$ cat src/rtl/layer3_pool_ctrl.sv
// layer3_pool_ctrl
// Frame-level sequencer between the conv3 output stream and the layer-3
// max-pool channel array. For each feature map it accepts one map of pixels
// over a valid/ready handshake and forwards every pixel to the array with a
// one-cycle start pulse. It then counts the array's output-valid pulses
// against the expected pooled total, and finally reports completion or
// raises a sticky error.
//
// Ports
//   clk_in       single clock, rising edge
//   rst          asynchronous active-high reset
//   frame_start  one-cycle pulse that begins a frame (honoured only in IDLE)
//   in_valid     upstream pixel valid
//   in_ready     upstream pixel accepted when in_valid & in_ready
//   in_data      all-channel pixel word
//   out_ready    downstream may accept pooled results; low stalls intake
//   pool_data    registered pixel word to the pool array
//   pool_start   one-cycle pulse aligned with pool_data
//   pool_ready   pool array (channel 0) output-valid pulse
//   busy         high while a frame is being fed or drained
//   frame_done   one-cycle pulse at frame end
//   out_cnt      pooled outputs counted in the current frame
//   pix_row      row of the next pixel to accept
//   pix_col      column of the next pixel to accept
//   err          sticky error flag
//
// state   | meaning
// --------+-------------------------------------------------------------
// S_IDLE  | waiting for frame_start, intake closed
// S_RUN   | accepting pixels, in_ready follows out_ready
// S_DRAIN | all pixels sent, waiting for remaining pool_ready pulses
// S_DONE  | one-cycle frame_done, then back to idle
module layer3_pool_ctrl #(
    parameter int bits          = 16,
    parameter int channel_num   = 16,
    parameter int map_w         = 8,
    parameter int map_h         = 8,
    parameter int pool_k        = 2,
    parameter int drain_timeout = 64,
    localparam int W            = channel_num * bits,
    localparam int OUT_TOTAL    = (map_w / pool_k) * (map_h / pool_k),
    localparam int CNT_W        = $clog2(OUT_TOTAL + 1),
    localparam int ROW_W        = (map_h > 1) ? $clog2(map_h) : 1,
    localparam int COL_W        = (map_w > 1) ? $clog2(map_w) : 1
) (
    input  logic             clk_in,
    input  logic             rst,
    input  logic             frame_start,
    input  logic             in_valid,
    output logic             in_ready,
    input  logic [W-1:0]     in_data,
    input  logic             out_ready,
    output logic [W-1:0]     pool_data,
    output logic             pool_start,
    input  logic             pool_ready,
    output logic             busy,
    output logic             frame_done,
    output logic [CNT_W-1:0] out_cnt,
    output logic [ROW_W-1:0] pix_row,
    output logic [COL_W-1:0] pix_col,
    output logic             err
);

    localparam int DR_W = (drain_timeout > 1) ? $clog2(drain_timeout) : 1;

    typedef enum logic [1:0] {
        S_IDLE  = 2'd0,
        S_RUN   = 2'd1,
        S_DRAIN = 2'd2,
        S_DONE  = 2'd3
    } state_t;

    state_t          state;
    state_t          state_nxt;
    logic [DR_W-1:0] drain_cnt;
    logic            accept;
    logic            last_pix;
    logic            cnt_full;
    logic            drain_tc;
    logic            start_ok;
    logic            timeout;
    logic            spurious;

    assign in_ready   = (state == S_RUN) && out_ready;
    assign busy       = (state == S_RUN) || (state == S_DRAIN);
    assign frame_done = (state == S_DONE);

    assign accept   = in_valid && in_ready;
    assign last_pix = (pix_row == ROW_W'(map_h - 1)) && (pix_col == COL_W'(map_w - 1));
    assign cnt_full = (out_cnt == CNT_W'(OUT_TOTAL));
    assign drain_tc = (drain_cnt == '0);
    assign start_ok = (state == S_IDLE) && frame_start;
    // Completion has priority over an expiring drain timer in the same cycle.
    assign timeout  = (state == S_DRAIN) && !cnt_full && drain_tc;
    // A pulse outside the frame, or beyond the expected total, is a violation.
    assign spurious = pool_ready && (!busy || cnt_full);

    always_ff @(posedge clk_in or posedge rst) begin
        if (rst) begin
            state <= S_IDLE;
        end else begin
            state <= state_nxt;
        end
    end

    always_comb begin
        state_nxt = state;
        case (state)
            S_IDLE:  if (frame_start) state_nxt = S_RUN;
            S_RUN:   if (accept && last_pix) state_nxt = S_DRAIN;
            S_DRAIN: if (cnt_full || drain_tc) state_nxt = S_DONE;
            S_DONE:  state_nxt = S_IDLE;
            default: state_nxt = S_IDLE;
        endcase
    end

    always_ff @(posedge clk_in or posedge rst) begin
        if (rst) begin
            pool_data  <= '0;
            pool_start <= 1'b0;
            out_cnt    <= '0;
            pix_row    <= '0;
            pix_col    <= '0;
            err        <= 1'b0;
            drain_cnt  <= DR_W'(drain_timeout - 1);
        end else begin
            pool_start <= accept;
            if (accept) begin
                pool_data <= in_data;
            end

            if (start_ok) begin
                pix_row <= '0;
                pix_col <= '0;
                out_cnt <= '0;
            end else begin
                if (accept) begin
                    if (pix_col == COL_W'(map_w - 1)) begin
                        pix_col <= '0;
                        pix_row <= (pix_row == ROW_W'(map_h - 1)) ? '0 : pix_row + ROW_W'(1);
                    end else begin
                        pix_col <= pix_col + COL_W'(1);
                    end
                end
                if (pool_ready && busy && !cnt_full) begin
                    out_cnt <= out_cnt + CNT_W'(1);
                end
            end

            // Drain timer: reloaded whenever outside DRAIN, so it starts
            // fresh on entry and expires after drain_timeout DRAIN cycles.
            if (state != S_DRAIN) begin
                drain_cnt <= DR_W'(drain_timeout - 1);
            end else if (!drain_tc) begin
                drain_cnt <= drain_cnt - DR_W'(1);
            end

            // Setting wins over clearing when both happen in one cycle.
            if (start_ok) begin
                err <= 1'b0;
            end
            if (spurious || timeout) begin
                err <= 1'b1;
            end
        end
    end

endmodule

$ cat config.mk
export PLATFORM = asap7
export DESIGN_NAME = layer3_pool_ctrl
export DESIGN_NICKNAME = d
export VERILOG_FILES = /design/src/rtl/layer3_pool_ctrl.sv
export SDC_FILE = /design/constraint.sdc
export NUM_CORES = 1
export LEC_CHECK = 0
export ABC_AREA = 0
export BUFFER_PORTS_ARGS = -buffer_cell BUFx2_ASAP7_75t_R
export CAP_MARGIN = 40
export CORE_MARGIN = 1.2
export CORE_UTILIZATION = 54
export CORNER = WC
export CTS_CLUSTER_DIAMETER = 30
export DETAILED_ROUTE_END_ITERATION = 12
export GPL_TIMING_DRIVEN = 0
export PLACE_DENSITY = 0.84
export SYNTH_ARGS = -nofsm -noshare
export SYNTH_HDL_FRONTEND = slang
export SYNTH_SLANG_ARGS = --single-unit
$ cat constraint.sdc
# times in ps, capacitances in fF
create_clock -name clk_in -period 4520 [get_ports clk_in]
set_input_delay 452 -clock clk_in [delete_from_list [all_inputs] [get_ports clk_in]]
set_output_delay 452 -clock clk_in [all_outputs]
set_load 2 [all_outputs]
=== After elaboration in Yosys (flattened, before gate mapping) ===
Cells that the tools add are included.
W data, S select, Z words.

* Register bits: 277
* Bits of input ports: 262
* Output and inout port bits: 272
* Logic and storage cells: 64

* Add/sub/neg operators: 4
* Equal/unequal tests: 11
* Mux-type cells: 17
* Reduce and logical (&&, ||, !) cells: 24

{| class="wikitable"
|+ Operator list
! operator !! number
|-
| $mux W3 || 7
|-
| $mux W6 || 2
|-
| $logic_and A1 B1 Y1 || 10
|-
| $mux W5 || 2
|-
| $pmux W2 S4 || 1
|-
| $reduce_bool A2 Y1 || 4
|-
| $add A3 B1 Y3 const B || 2
|-
| $eq A3 B3 Y1 const B || 2
|-
| $logic_not A6 Y1 || 1
|-
| $mux W2 || 3
|-
| $ne A2 B1 Y1 const B || 3
|-
| $sub A6 B1 Y6 const B || 1
|-
| $add A5 B1 Y5 const B || 1
|-
| $eq A5 B5 Y1 const B || 1
|-
| $eq A2 B2 Y1 const B || 2
|-
| $logic_or A1 B1 Y1 || 4
|-
| $ne A2 B2 Y1 const B || 2
|-
| $reduce_and A3 Y1 || 1
|-
| $eq A2 B1 Y1 const B || 1
|-
| $logic_not A1 Y1 || 2
|-
| $logic_not A2 Y1 || 1
|-
| $mux W1 || 2
|-
| $reduce_and A2 Y1 || 1
|}

=== Depth between registers and ports, before layout ===
Gate-level depths: netlist of the first run.

* Depth in word-level cells: 7
* Depth in mapped cells: 6
* Depth with buffers taken out: 5

=== Worst setup path after synthesis of the first run ===
OpenSTA, ideal clock, no wires.

* Path kind: input -> output
* From: in out_ready
* To: out in_ready
* Arrival time: 494.8 ps
* Data required time: 4068.0 ps
* Path slack: 3573.2 ps
* Stages on the path: 1
* Buffers on the path: 0
* Path through: AND3x1

* Cells in the longest elaborated chain, start to end: 1

{| class="wikitable"
|+ Ends and longest elaborated chain
! item !! line !! text
|-
| start, declared || 52 || <nowiki>input logic out_ready,</nowiki>
|-
| $logic_and A1 B1 Y1 || 84 || <nowiki>assign in_ready = (state == S_RUN) && out_ready;</nowiki>
|-
| end, declared || 50 || <nowiki>output logic in_ready,</nowiki>
|}

No other way between the ends.

=== Final worst setup path of the first run ===
Same ends and word-level chain as after synthesis.

==> summary.md, run 1 <==
| Metric | Value |
|---|---|
| Status | finished, final reports clean |
| Final setup margin | 3517 ps |
| Clk sink count | 277 |
| CORE AREA | 321 um^2 |
| Nets | 2,311 |
| Cell Area, Synth | 177 um^2 |
| Net Sw Frac | 28.5% |
| Antenna Cells | 0 |
| Post-route clock period utilization | 22.2% |
| Die X | 20.5 um |
| Startpoint types | input pin |
| CP endpoint | in_ready |
| Sw power | 44.6 uW |
| Post-DP HPWL | 3870 um |
| R2r setup slk | 4036 ps |
| First-pass GRT wire length | 7200 um |
| Crit Reg-Reg Endpoint | pool_data[240] |
| R2r worst-path depth | 6 |
| Hold path depth | 1 |
| Max cap viols | 0 |
| RSZ-0062 raised after global routing | no |
| Slew @ Worst Pin | 135 ps |
| H-tree Lvls | 2 |
| CTS max path bufs | 3 |
| Sequential power share | 41.9% |
| Max transition margin | 58.0% |
| Drt pass-1 iters | 4 |
| Ports | 534 |
| Worst Setup Path Type | in -> out |
| Setup crit end kind | primary output |
| Max-slew violations | 0 |
| Power per cell area | 644 nW/um^2 |
| Largest net degree at the start of global routing | 42 |
| Final setup viols | 0 |
| Total CTS buffers | 34 |
| Clk slew on worst S/H paths | 23 ps |
| TritonCTS clock tree | done |
| Hold Crit Class | reg -> reg |
| Post-CTS setup buffer count | 0 |
| Root buf cell | BUFx4 |
| Lkg Pwr | 2.40 uW |
| Worst-Skew Late Latency | 136 ps |
| Area delta synth->final | 36.8% |
| Post-CTS resize count | 0 |
| DRC | 0 |
| Yosys cell types | 25 |
| Iter 0 DRT Violations | 237 |
| CP max FO | 3 |
| Final GP Congestion | 0.612 |
| Crit. Startpoint | out_ready |
| CTS Hold Bufs | 0 |
| Clock power frac | 28.8% |
| Data required, critical path | 4068 ps |
| Internal power | 109 uW |
| Share of the yosys chip area belonging to registers | 59.2% |
| Comb pwr share | 29.4% |
| Syn. warnings | 1 |
| Routed WL per cell | 2.16 um |
| Setup tns final | 0 ps |
| Vias per cell | 6.29 |
| Layout Skew | 9.97 ps |
| Hold Fails Final Rpt | 0 |
| Overflow after GRT | 0 |
| Routed WL | 4770 um |
| Die area | 421 um^2 |
| Die Height | 20.5 um |
| Number of global-route vias before repair | 13,054 |
| Post-DRT Antenna Nets | 0 |
| Port bufs | 533 |
| R2r startpoint | state[1] |
| Flops & latches, synth | 277 |
| Tot GR Track Use | 13.3% |
| Achievable Freq | 997 MHz |
| Starting density of the core | 55.2% |
| Critical path arrival | 551 ps |
| Place WS | 3519 ps |
| Layout cell share with drive strength beyond 1 | 57.6% |
| Site row count | 66 |
| Mean Syn Cell Area | 0.148 um^2 |
| Final min period | 1003 ps |
| Syn Inst Count | 1,197 |
| IR drop worst, VDD | 0.195 mV |
| Routed via count | 13,873 |
-- cell usage in the layout (no fill, tap or decap), drive strengths merged --
master     netlist  final
AND4             3      3
OR5              3      3
DFFASRHQN      277    277
TIEHI            1    277
XNOR2            7      7
OAI21            4      4
AO221            1      1
NAND2           12     12
NOR2             4      4
AOI21            1      1
OR4              2      2
INV            278    278
AO21             6      6
OR2            258    258
AND2             7      7
BUF             60    659
OR3              6      6
OA211            1      1
OA21           258    258
AO32             1      1
AND5             1      1
AND3             6      6
-- sequential cells by signal, summed over array words and instances (netlist names) --
register,count
out_cnt,5
pool_start,1
err,1
pix_row,3
pool_data,256
state,2
drain_cnt,6
pix_col,3
-- final cells by class --
type                    count  area, um^2
repair buffers            540        41.1
fillers                  1578        78.6
plain buffers              60        4.71
tie cells                 277        12.1
clock buffers              59        8.22
inverters                 278        12.2
well taps                 132        3.85
flip-flops and latches    277         105
multi-input cells         581        55.5
-- worst max-delay path: stages --
cell and delay, ps:
BUFx2 26, AND3x1 38, BUFx2 35
-- stage by stage --
| step | hold slack (ps) | util [%] | cell area [um^2] | cells | total power, uW |
|---|---|---|---|---|---|
| floorplan | 83.2 | - | 190 | 1473 | 95.7 |
| global placement | 86.6 | 72.3 | 232 | 2138 | 113 |
| detailed placement | 86.9 | 73.0 | 235 | 2145 | 112 |
| CTS | 79.7 | 75.5 | 243 | 2204 | 157 |
| global route | 80.6 | 75.5 | 243 | 2204 | 161 |
| finish | 76.2 | 75.5 | 243 | 2204 | 156 |
-- worst min-delay path by stage --
stage	from	to	slack, ps
floorplan	drain_cnt[5]	drain_cnt[4]	83
global placement	drain_cnt[5]	drain_cnt[4]	87
detailed placement	drain_cnt[5]	drain_cnt[4]	87
CTS	drain_cnt[5]	drain_cnt[4]	80
global route	drain_cnt[5]	drain_cnt[4]	81
finish	drain_cnt[5]	drain_cnt[4]	76
-- cell usage after synthesis --
master / number / area, um^2
INVx2: 2 / 0.117
AO21x1: 6 / 0.525
AOI21x1: 1 / 0.117
BUFx2: 39 / 2.84
OR3x1: 6 / 0.525
OR4x1: 2 / 0.204
OR5x1: 3 / 0.350
BUFx3: 20 / 1.75
OA21x2: 258 / 26.3
OAI21x1: 4 / 0.467
AND4x1: 3 / 0.306
OR2x2: 258 / 22.6
NAND2x1: 12 / 1.05
AO221x1: 1 / 0.146
BUFx4f: 1 / 0.117
OA211x2: 1 / 0.117
TIEHIx1: 1 / 0.0437
XNOR2x2: 7 / 1.12
INVx1: 276 / 12.1
DFFASRHQNx1: 277 / 105
NOR2x1: 4 / 0.350
AO32x1: 1 / 0.117
AND5x1: 1 / 0.117
AND3x1: 6 / 0.525
AND2x2: 7 / 0.612
-- cells by family after synthesis --
group           count (synthesis)  synth area share, %
compound gates                272                 15.7
simple gates                  302                 15.0
xor+xnor                        7                0.632
other cells                     1               0.0246
buf+inv                       338                 9.52
flops                         277                 59.2
-- power groups by stage --
stage                     Sequential, uW  Combinational (uW)  Clock (uW)
after floorplan                     67.1                28.6           0
after global placement              67.8                44.8           0
after detailed placement            66.5                45.7           0
after CTS                           65.5                46.0        45.2
after global routing                65.9                48.0        47.2
final                               65.5                45.9        45.0
-- per-layer routing --
layer	vias to the layer above	global-route usage, %	routed length [um]
M7	-	0	0
M6	0	0	0
M5	2	6.99	441
M4	384	8.31	844
M3	1252	24.5	2070
M2	7224	26.6	1410
M1	5011	-	-
Note: power is estimated with default switching activity, not from simulation.
==> inputs of run 2 (changes only) <==
--- a/config.mk
+++ b/config.mk
@@ -5,16 +5,16 @@
 export SDC_FILE = /design/constraint.sdc
 export NUM_CORES = 1
 export LEC_CHECK = 0
-export ABC_AREA = 0
+export ABC_AREA = 1
 export BUFFER_PORTS_ARGS = -buffer_cell BUFx2_ASAP7_75t_R
 export CAP_MARGIN = 40
 export CORE_MARGIN = 1.2
-export CORE_UTILIZATION = 54
+export CORE_UTILIZATION = 51
 export CORNER = WC
 export CTS_CLUSTER_DIAMETER = 30
 export DETAILED_ROUTE_END_ITERATION = 12
 export GPL_TIMING_DRIVEN = 0
-export PLACE_DENSITY = 0.84
+export PLACE_DENSITY = 0.79
 export SYNTH_ARGS = -nofsm -noshare
 export SYNTH_HDL_FRONTEND = slang
 export SYNTH_SLANG_ARGS = --single-unit
==> constraint.sdc (replaced) <==
# times in ps, capacitances in fF
create_clock -name clk_in -period 990 [get_ports clk_in]
set_input_delay 99 -clock clk_in [delete_from_list [all_inputs] [get_ports clk_in]]
set_output_delay 99 -clock clk_in [all_outputs]
set_load 2 [all_outputs]
==> run 2 against run 1 <==
Effect of this change:
- global-route usage increased by 0.52 points
- largest power group is now combinational cells
- count of clock-buffer cells in the layout fell by 4
- worst setup slack got worse by 3100 ps
- sequential share of layout area is 3.5 points lower
- first-iteration DRC count is 9.3% higher
- critical endpoint unchanged
- sequential power grew to 8.3 times the previous value
- critical path depth is 2 higher
- core utilization up 0.18 points
- total power rose to 8.9 times the previous value
- final cell count rose by 14%
==> summary.md, run 2 <==
| Metric | Value |
|---|---|
| CP max FO | 6 (+3) |
| Number of flip-flops in the largest register | 256 (unchanged) |
| CORE AREA | 349 um^2 (+8.6%) |
| Clk slew on worst S/H paths | 22 ps (about the same) |
| Sw power | 508 uW (+1000%) |
| Nets | 2,608 (+13%) |
| Achievable Freq | 1900 MHz |
| Synth top area cells | DFFASRHQNx1 (58%), NOR2x1 (13%), AO21x1 (12%), INVx1 (6.8%), NAND2x1 (1.3%) |
| Layout Skew | 11.6 ps (+1.64 ps) |
| Die area | 449 um^2 (+6.5%) |
| CP max stage delay | 84 ps (+47 ps) |
| Hold Fails Final Rpt | 0 (unchanged) |
| Antenna Cells | 0 (unchanged) |
| Flops & latches, synth | 277 (unchanged) |
| Layout cell share with drive strength beyond 1 | 40.3% (-17 points) |
| Clk sink count | 277 (unchanged) |
| Status | finished, final reports clean |
| Setup crit end kind | primary output |
| Routed WL per cell | 2.09 um (-3.3%) |
| Setup tns final | 0 ps (unchanged) |
| Lkg Pwr | 2.55 uW (+6.2%) |
| Cell Area, Synth | 180 um^2 (+1.4%) |
| Finished Cell Area | 264 um^2 (+8.9%) |
| Syn. warnings | 1 (unchanged) |
| Max cap viols | 0 (unchanged) |
| Power per cell area | 5270 nW/um^2 (+720%) |
| First-pass GRT wire length | 7980 um (+11%) |
| Most common cell after layout, fill and taps aside | BUFx2 |
| Worst-Skew Late Latency | 139 ps (+3 ps) |
| CP Cell Sequence | BUFx2 > INVx1 > AND3x1 > BUFx2 > BUFx2 |
| Mean Syn Cell Area | 0.146 um^2 (-1.8%) |
| Hold Crit Class | in -> reg |
| Overflow after GRT | 0 (unchanged) |
| Syn Inst Count | 1,236 (+3.3%) |
| Largest net degree at the start of global routing | 56 (+33%) |
| Routed WL | 5240 um (+9.8%) |
| Post-route clock period utilization | 53.2% |
| Final setup viols | 0 (unchanged) |
| H-tree Lvls | 2 (unchanged) |
| Port bufs | 533 (unchanged) |
| Final GP Congestion | 0.597 (-2.5%) |
| Sequential power share | 38.9% (-3.0 points) |
| Share of the yosys chip area belonging to registers | 58.3% (-0.84 points) |
| Most frequent cell after synthesis | INVx1 |
| Max-slew violations | 0 (unchanged) |
| Place WS | 560 ps (-2959 ps) |
| Critical path arrival | 428 ps (-123 ps) |
| RSZ-0062 raised after global routing | no |
| Commonest cells after routing, fill and taps aside | BUFx2 (834), INVx1 (277), DFFASRHQNx1 (277), TIEHIx1 (277), NOR2x1 (268) |
| Area delta synth->final | 46.8% |
| Die Height | 21.2 um (+3.2%) |
| Top_reg_cell synth | DFFASRHQNx1 |
| Slew @ Worst Pin | 103 ps (-31.1 ps) |
| Post-DP HPWL | 3890 um (+0.48%) |
| Internal power | 882 uW (+710%) |
| Final min period | 527 ps |
| TritonCTS clock tree | done |
| Startpoint types | flip-flop |
| Final Core Density | 75.7% (+0.18 points) |
| Net Sw Frac | 36.5% (+8.0 points) |
| Comb pwr share | 46.5% (+17 points) |
| Top reg by flops | pool_data |
| Worst Setup Path Type | reg -> out |
| Iter 0 DRT Violations | 259 (+9.3%) |
| Total CTS buffers | 35 (+2.9%) |
| Clock power frac | 14.6% (-14 points) |
| Yosys cell types | 26 (+4.0%) |
| CTS max path bufs | 3 (unchanged) |
| Routed via count | 15,455 (+11%) |
| Post-CTS resize count | 0 (unchanged) |
| Post-DRT Antenna Nets | 0 (unchanged) |
| Starting density of the core | 51.6% (-3.6 points) |
| Most common cell on crit path | BUFx2 |
| IR drop worst, VDD | 1.75 mV (+800%) |
| Root buf cell | BUFx4 |
| Vias per cell | 6.18 (-1.9%) |
| Site row count | 69 (+4.5%) |
| # fillers | 1,533 (-2.9%) |
| CP max stage cell | DFFASRHQNx1 |
| Leading registers by flop count | pool_data: 256 flops, drain_cnt: 6 flops, out_cnt: 5 flops |
| Ports | 534 (unchanged) |
| Tot GR Track Use | 13.8% (+0.52 points) |
| DRC | 0 (unchanged) |
| Number of global-route vias before repair | 14,648 (+12%) |
| Post-synth ARST share | 100% (unchanged) |
| Post-synth top area cell | DFFASRHQNx1 |
| Final setup margin | 463 ps (-3054 ps) |
| Data required, critical path | 891 ps (-3177 ps) |
| Drt pass-1 iters | 4 (unchanged) |
| Placed instance area | 238 um^2 (+1.3%) |
| Max transition margin | 67.7% (+9.7 points) |
| Top post-synthesis cells by count | INVx1 (278), DFFASRHQNx1 (277), NOR2x1 (268), AO21x1 (245), BUFx2 (30) |
| Die X | 21.2 um (+3.2%) |
| Synth top area share | 58.3% (-0.84 points) |
## run 2: final timing paths
| check | end | depth (start not counted) | start | slack [ps] |
|---|---|---|---|---|
| min | pool_data[135] | 3 | in_data[135] | 15 |
| max in group asynchronous | drain_cnt[5] | 8 | rst | 670 |
| max reg2reg | pool_data[199] | 10 | state[1] | 545 |
| min in group asynchronous | pool_data[247] | 4 | rst | 32 |
| max | in_ready | 5 | state[0] | 463 |
| min reg2reg | drain_cnt[5] | 1 | drain_cnt[5] | 92 |
## run 2: cell families after synthesis
group           Yosys count  share of synthesized area (%)
buf+inv                 345                           10.6
flops                   277                           58.3
simple gates            319                           16.0
xor+xnor                  5                          0.445
other cells               1                         0.0243
compound gates          289                           14.6
## run 2: per-stage QoR
stage                     total power, uW  hold WS [ps]  instances
after floorplan                       955          87.5       1512
after global placement               1160          90.0       2183
after detailed placement             1170          91.9       2189
after CTS                            1390          2.88       2501
after global routing                 1440          3.91       2502
final                                1390          15.0       2502
## run 2: per-layer routing
layer | routed length, um | GRT usage, %
M7 | 0 | 0
M6 | 0 | 0
M5 | 326 | 4.95
M4 | 846 | 6.82
M3 | 2480 | 27.3
M2 | 1580 | 29.1
## run 2: timing repair
item                      CTS  global route
hold endpoints to repair  257             3
hold buffers              257             1
setup buffers               0             0
## run 2: cell type report
cell class | count | area, um^2 | area share (%)
Multi-Input combinational cell | 613 | 55.8 | 21.1
Buffer | 65 | 6.88 | 2.60
Sequential cell | 277 | 105 | 39.7
Tie cell | 277 | 12.1 | 4.58
Clock buffer | 55 | 7.93 | 3.00
Inverter | 280 | 12.3 | 4.67
Tap cell | 138 | 4.02 | 1.52
Timing Repair Buffer | 797 | 60.2 | 22.8
## run 2: worst max-delay path, delay by kind of cell (launching register included)
family | cells | cell delay (ps)
simple gates | 1 | 46
buf+inv | 4 | 157
flops | 1 | 84
## run 2: power groups by stage
stage / Clock (uW) / Combinational [uW] / Sequential, uW
floorplan: 0 / 421 / 533
global placement: 0 / 620 / 544
detailed placement: 0 / 628 / 542
CTS: 204 / 645 / 539
global route: 212 / 679 / 549
finish: 203 / 649 / 541
==> inputs of run 3 (changes only) <==
==> constraint.sdc (replaced) <==
# times in ps, capacitances in fF
create_clock -name clk_in -period 490 [get_ports clk_in]
set_input_delay 49 -clock clk_in [delete_from_list [all_inputs] [get_ports clk_in]]
set_output_delay 49 -clock clk_in [all_outputs]
set_load 2 [all_outputs]
==> run 3 against run 2 <==
Effect of this change:
- global-route usage up 1.3 points
- clock skew down 3.3 ps
- die area did not move
- routed wire length increased by 41%
- cell area grew 14%
- sequential cell count did not move
- non-clock buffer count rose by 518
- sequential power rose by 110%
- critical path type is now reg -> reg
- critical endpoint is now pool_data[203]
==> summary.md, run 3 (synthesis gave the netlist of run 2 again) <==
| Metric | Value |
|---|---|
| H-tree Lvls | 2 (unchanged) |
| CTS max path bufs | 3 (unchanged) |
| Hold Fails Final Rpt | 0 (unchanged) |
| Routed WL | 7410 um (+41%) |
| M4 WL | 1240 um (+47%) |
| First-pass GRT wire length | 8710 um (+9.1%) |
| Wl on M2 | 1880 um (+19%) |
| Slew @ Worst Pin | 240 ps (+137 ps) |
| Die Height | 21.2 um (unchanged) |
| Starting density of the core | 51.6% (unchanged) |
| Tot GR Track Use | 15.1% (+1.3 points) |
| Number of global-route vias before repair | 16,095 (+9.9%) |
| Site row count | 69 (unchanged) |
| Setup tns final | 0 ps (unchanged) |
| Fin cells | 3,027 (+21%) |
| Port bufs | 533 (unchanged) |
| Status | finished, final reports clean |
| Cells after DPL | 2,185 (-0.18%) |
| Total CTS buffers | 36 (+2.9%) |
| Routed WL per cell | 2.45 um (+17%) |
| DRC | 0 (unchanged) |
| Overflow after GRT | 0 (unchanged) |
| Final min period | 479 ps |
| Number of flip-flops in the largest register | 256 (unchanged) |
| Max cap viols | 0 (unchanged) |
| Die area | 449 um^2 (unchanged) |
| Setup crit end kind | flip-flop |
| # fillers | 1,013 (-34%) |
| Layout cell share with drive strength beyond 1 | 51.2% (+11 points) |
| Layout Skew | 8.32 ps (-3.28 ps) |
| Post-DP HPWL | 3860 um (-0.73%) |
| Finished Cell Area | 302 um^2 (+14%) |
| Leading registers by flop count | pool_data: 256 flops, drain_cnt: 6 flops, out_cnt: 5 flops |
| Lkg Pwr | 3.06 uW (+20%) |
| Routed wl M3 | 3760 um (+52%) |
| Die X | 21.2 um (unchanged) |
| Iter 0 DRT Violations | 449 (+73%) |
| Power per cell area | 10,900 nW/um^2 (+110%) |
| CORE AREA | 349 um^2 (unchanged) |
| Hold Crit Class | in -> reg |
| IR drop worst, VDD | 3.75 mV (+110%) |
| Startpoint types | flip-flop |
| Commonest cells after routing, fill and taps aside | BUFx2 (1,356), DFFASRHQNx1 (277), TIEHIx1 (277) |
| Largest net degree at the start of global routing | 104 (+86%) |
| Clk sink count | 277 (unchanged) |
| Most common cell after layout, fill and taps aside | BUFx2 |
| Vias per cell | 6.54 (+5.8%) |
| TritonCTS clock tree | done |
| Clk slew on worst S/H paths | 23 ps (about the same) |
| Antenna Cells | 0 (unchanged) |
| Ports | 534 (unchanged) |
| Drt pass-1 iters | 4 (unchanged) |
| Area delta synth->final | 67.8% |
| Achievable Freq | 2090 MHz |
| Placed instance area | 236 um^2 (-0.64%) |
| CP max FO | 10 (+4) |
| Post-route clock period utilization | 97.7% |
| Worst Setup Path Type | reg -> reg |
| Final setup viols | 0 (unchanged) |
| Nets | 3,127 (+20%) |
| Top reg by flops | pool_data |
| Critical path arrival | 584 ps (+156 ps) |
| Data required, critical path | 595 ps (-296 ps) |
| Root buf cell | BUFx4 |
| Post-DRT Antenna Nets | 0 (unchanged) |
| Max-slew violations | 0 (unchanged) |
| Worst-Skew Late Latency | 136 ps (-3 ps) |
| Max transition margin | 25.0% (-43 points) |
| Final GP Congestion | 0.583 (-2.3%) |
| Routed via count | 19,783 (+28%) |
## run 3: cell count changes in the layout (fill, tap and decap cells not counted), moves of 3 or more
cell    previous run  this run
BUFx24             5         2
BUFx2            834      1356
BUFx8             37        40
BUFx10             0         4
## run 3: final timing paths
kind / from / end / slack, ps / depth (start not counted)
setup reg to reg: state[1] / pool_data[203] / 11 / 11
setup / recovery: state[1] / pool_data[203] / 11 / 11
hold reg to reg: drain_cnt[5] / drain_cnt[5] / 91 / 1
max in group asynchronous: rst / drain_cnt[5] / 267 / 6
min in group asynchronous: rst / pool_data[199] / 25 / 5
hold / removal: frame_start / state[1] / 16 / 6
## run 3: final cells by class
| class | count | area, um^2 | area share, % |
|---|---|---|---|
| clock buffer | 62 | 9.27 | 3.07 |
| sequential | 277 | 105 | 34.7 |
| tie | 277 | 12.1 | 4.01 |
| multi-input combinational | 613 | 55.8 | 18.5 |
| timing repair buffer | 1315 | 96.6 | 32.0 |
| tap | 138 | 4.02 | 1.33 |
| inverter | 280 | 12.5 | 4.13 |
| buffer | 65 | 6.88 | 2.28 |
## run 3: power breakdown
group | leakage (uW) | internal (uW) | switching (uW)
Sequential | 0.655 | 901 | 214
Combinational | 2.24 | 883 | 814
Clock | 0.169 | 275 | 197
Total | 3.06 | 2060 | 1220
## run 3: repair_timing
item	CTS	global route
hold endpoints to repair	354	205
setup buffers	0	0
hold buffers	450	330
setup endpoints to repair	0	1
resized for setup	0	1
## run 3: stage by stage
stage | util [%] | hold slack (ps) | setup slack, ps | power (uW)
2_1_floorplan | - | 56.2 | 13.3 | 1920
3_3_place_gp | 67.3 | 85.0 | -140 | 2340
3_5_place_dp | 67.6 | 85.4 | 61.6 | 2360
4_1_cts | 79.7 | -58.0 | 11.8 | 3010
5_1_grt | 86.6 | 14.2 | -0.0473 | 3360
6_report | 86.6 | 16.4 | 11.4 | 3290
## run 3: metal layers
metal	global-route usage (%)	vias to the layer above	part of all wire [%]
M5	6.26	18	7.0
M3	30.7	2579	51
M6	0	0	0.068
M7	0	-	0
M2	30.4	10009	25
M4	6.84	506	17
M1	-	6671	-
## run 3: worst max-delay path, stage by stage (launching register included)
cell,delay (ps)
DFFASRHQNx1,91
BUFx4f,44
INVx2,21
NOR2x2,23
NAND2x2,28
NOR2x2,25
BUFx6f,42
BUFx12f,39
BUFx6f,41
NOR2x1,23
AO21x2,32
BUFx2,31
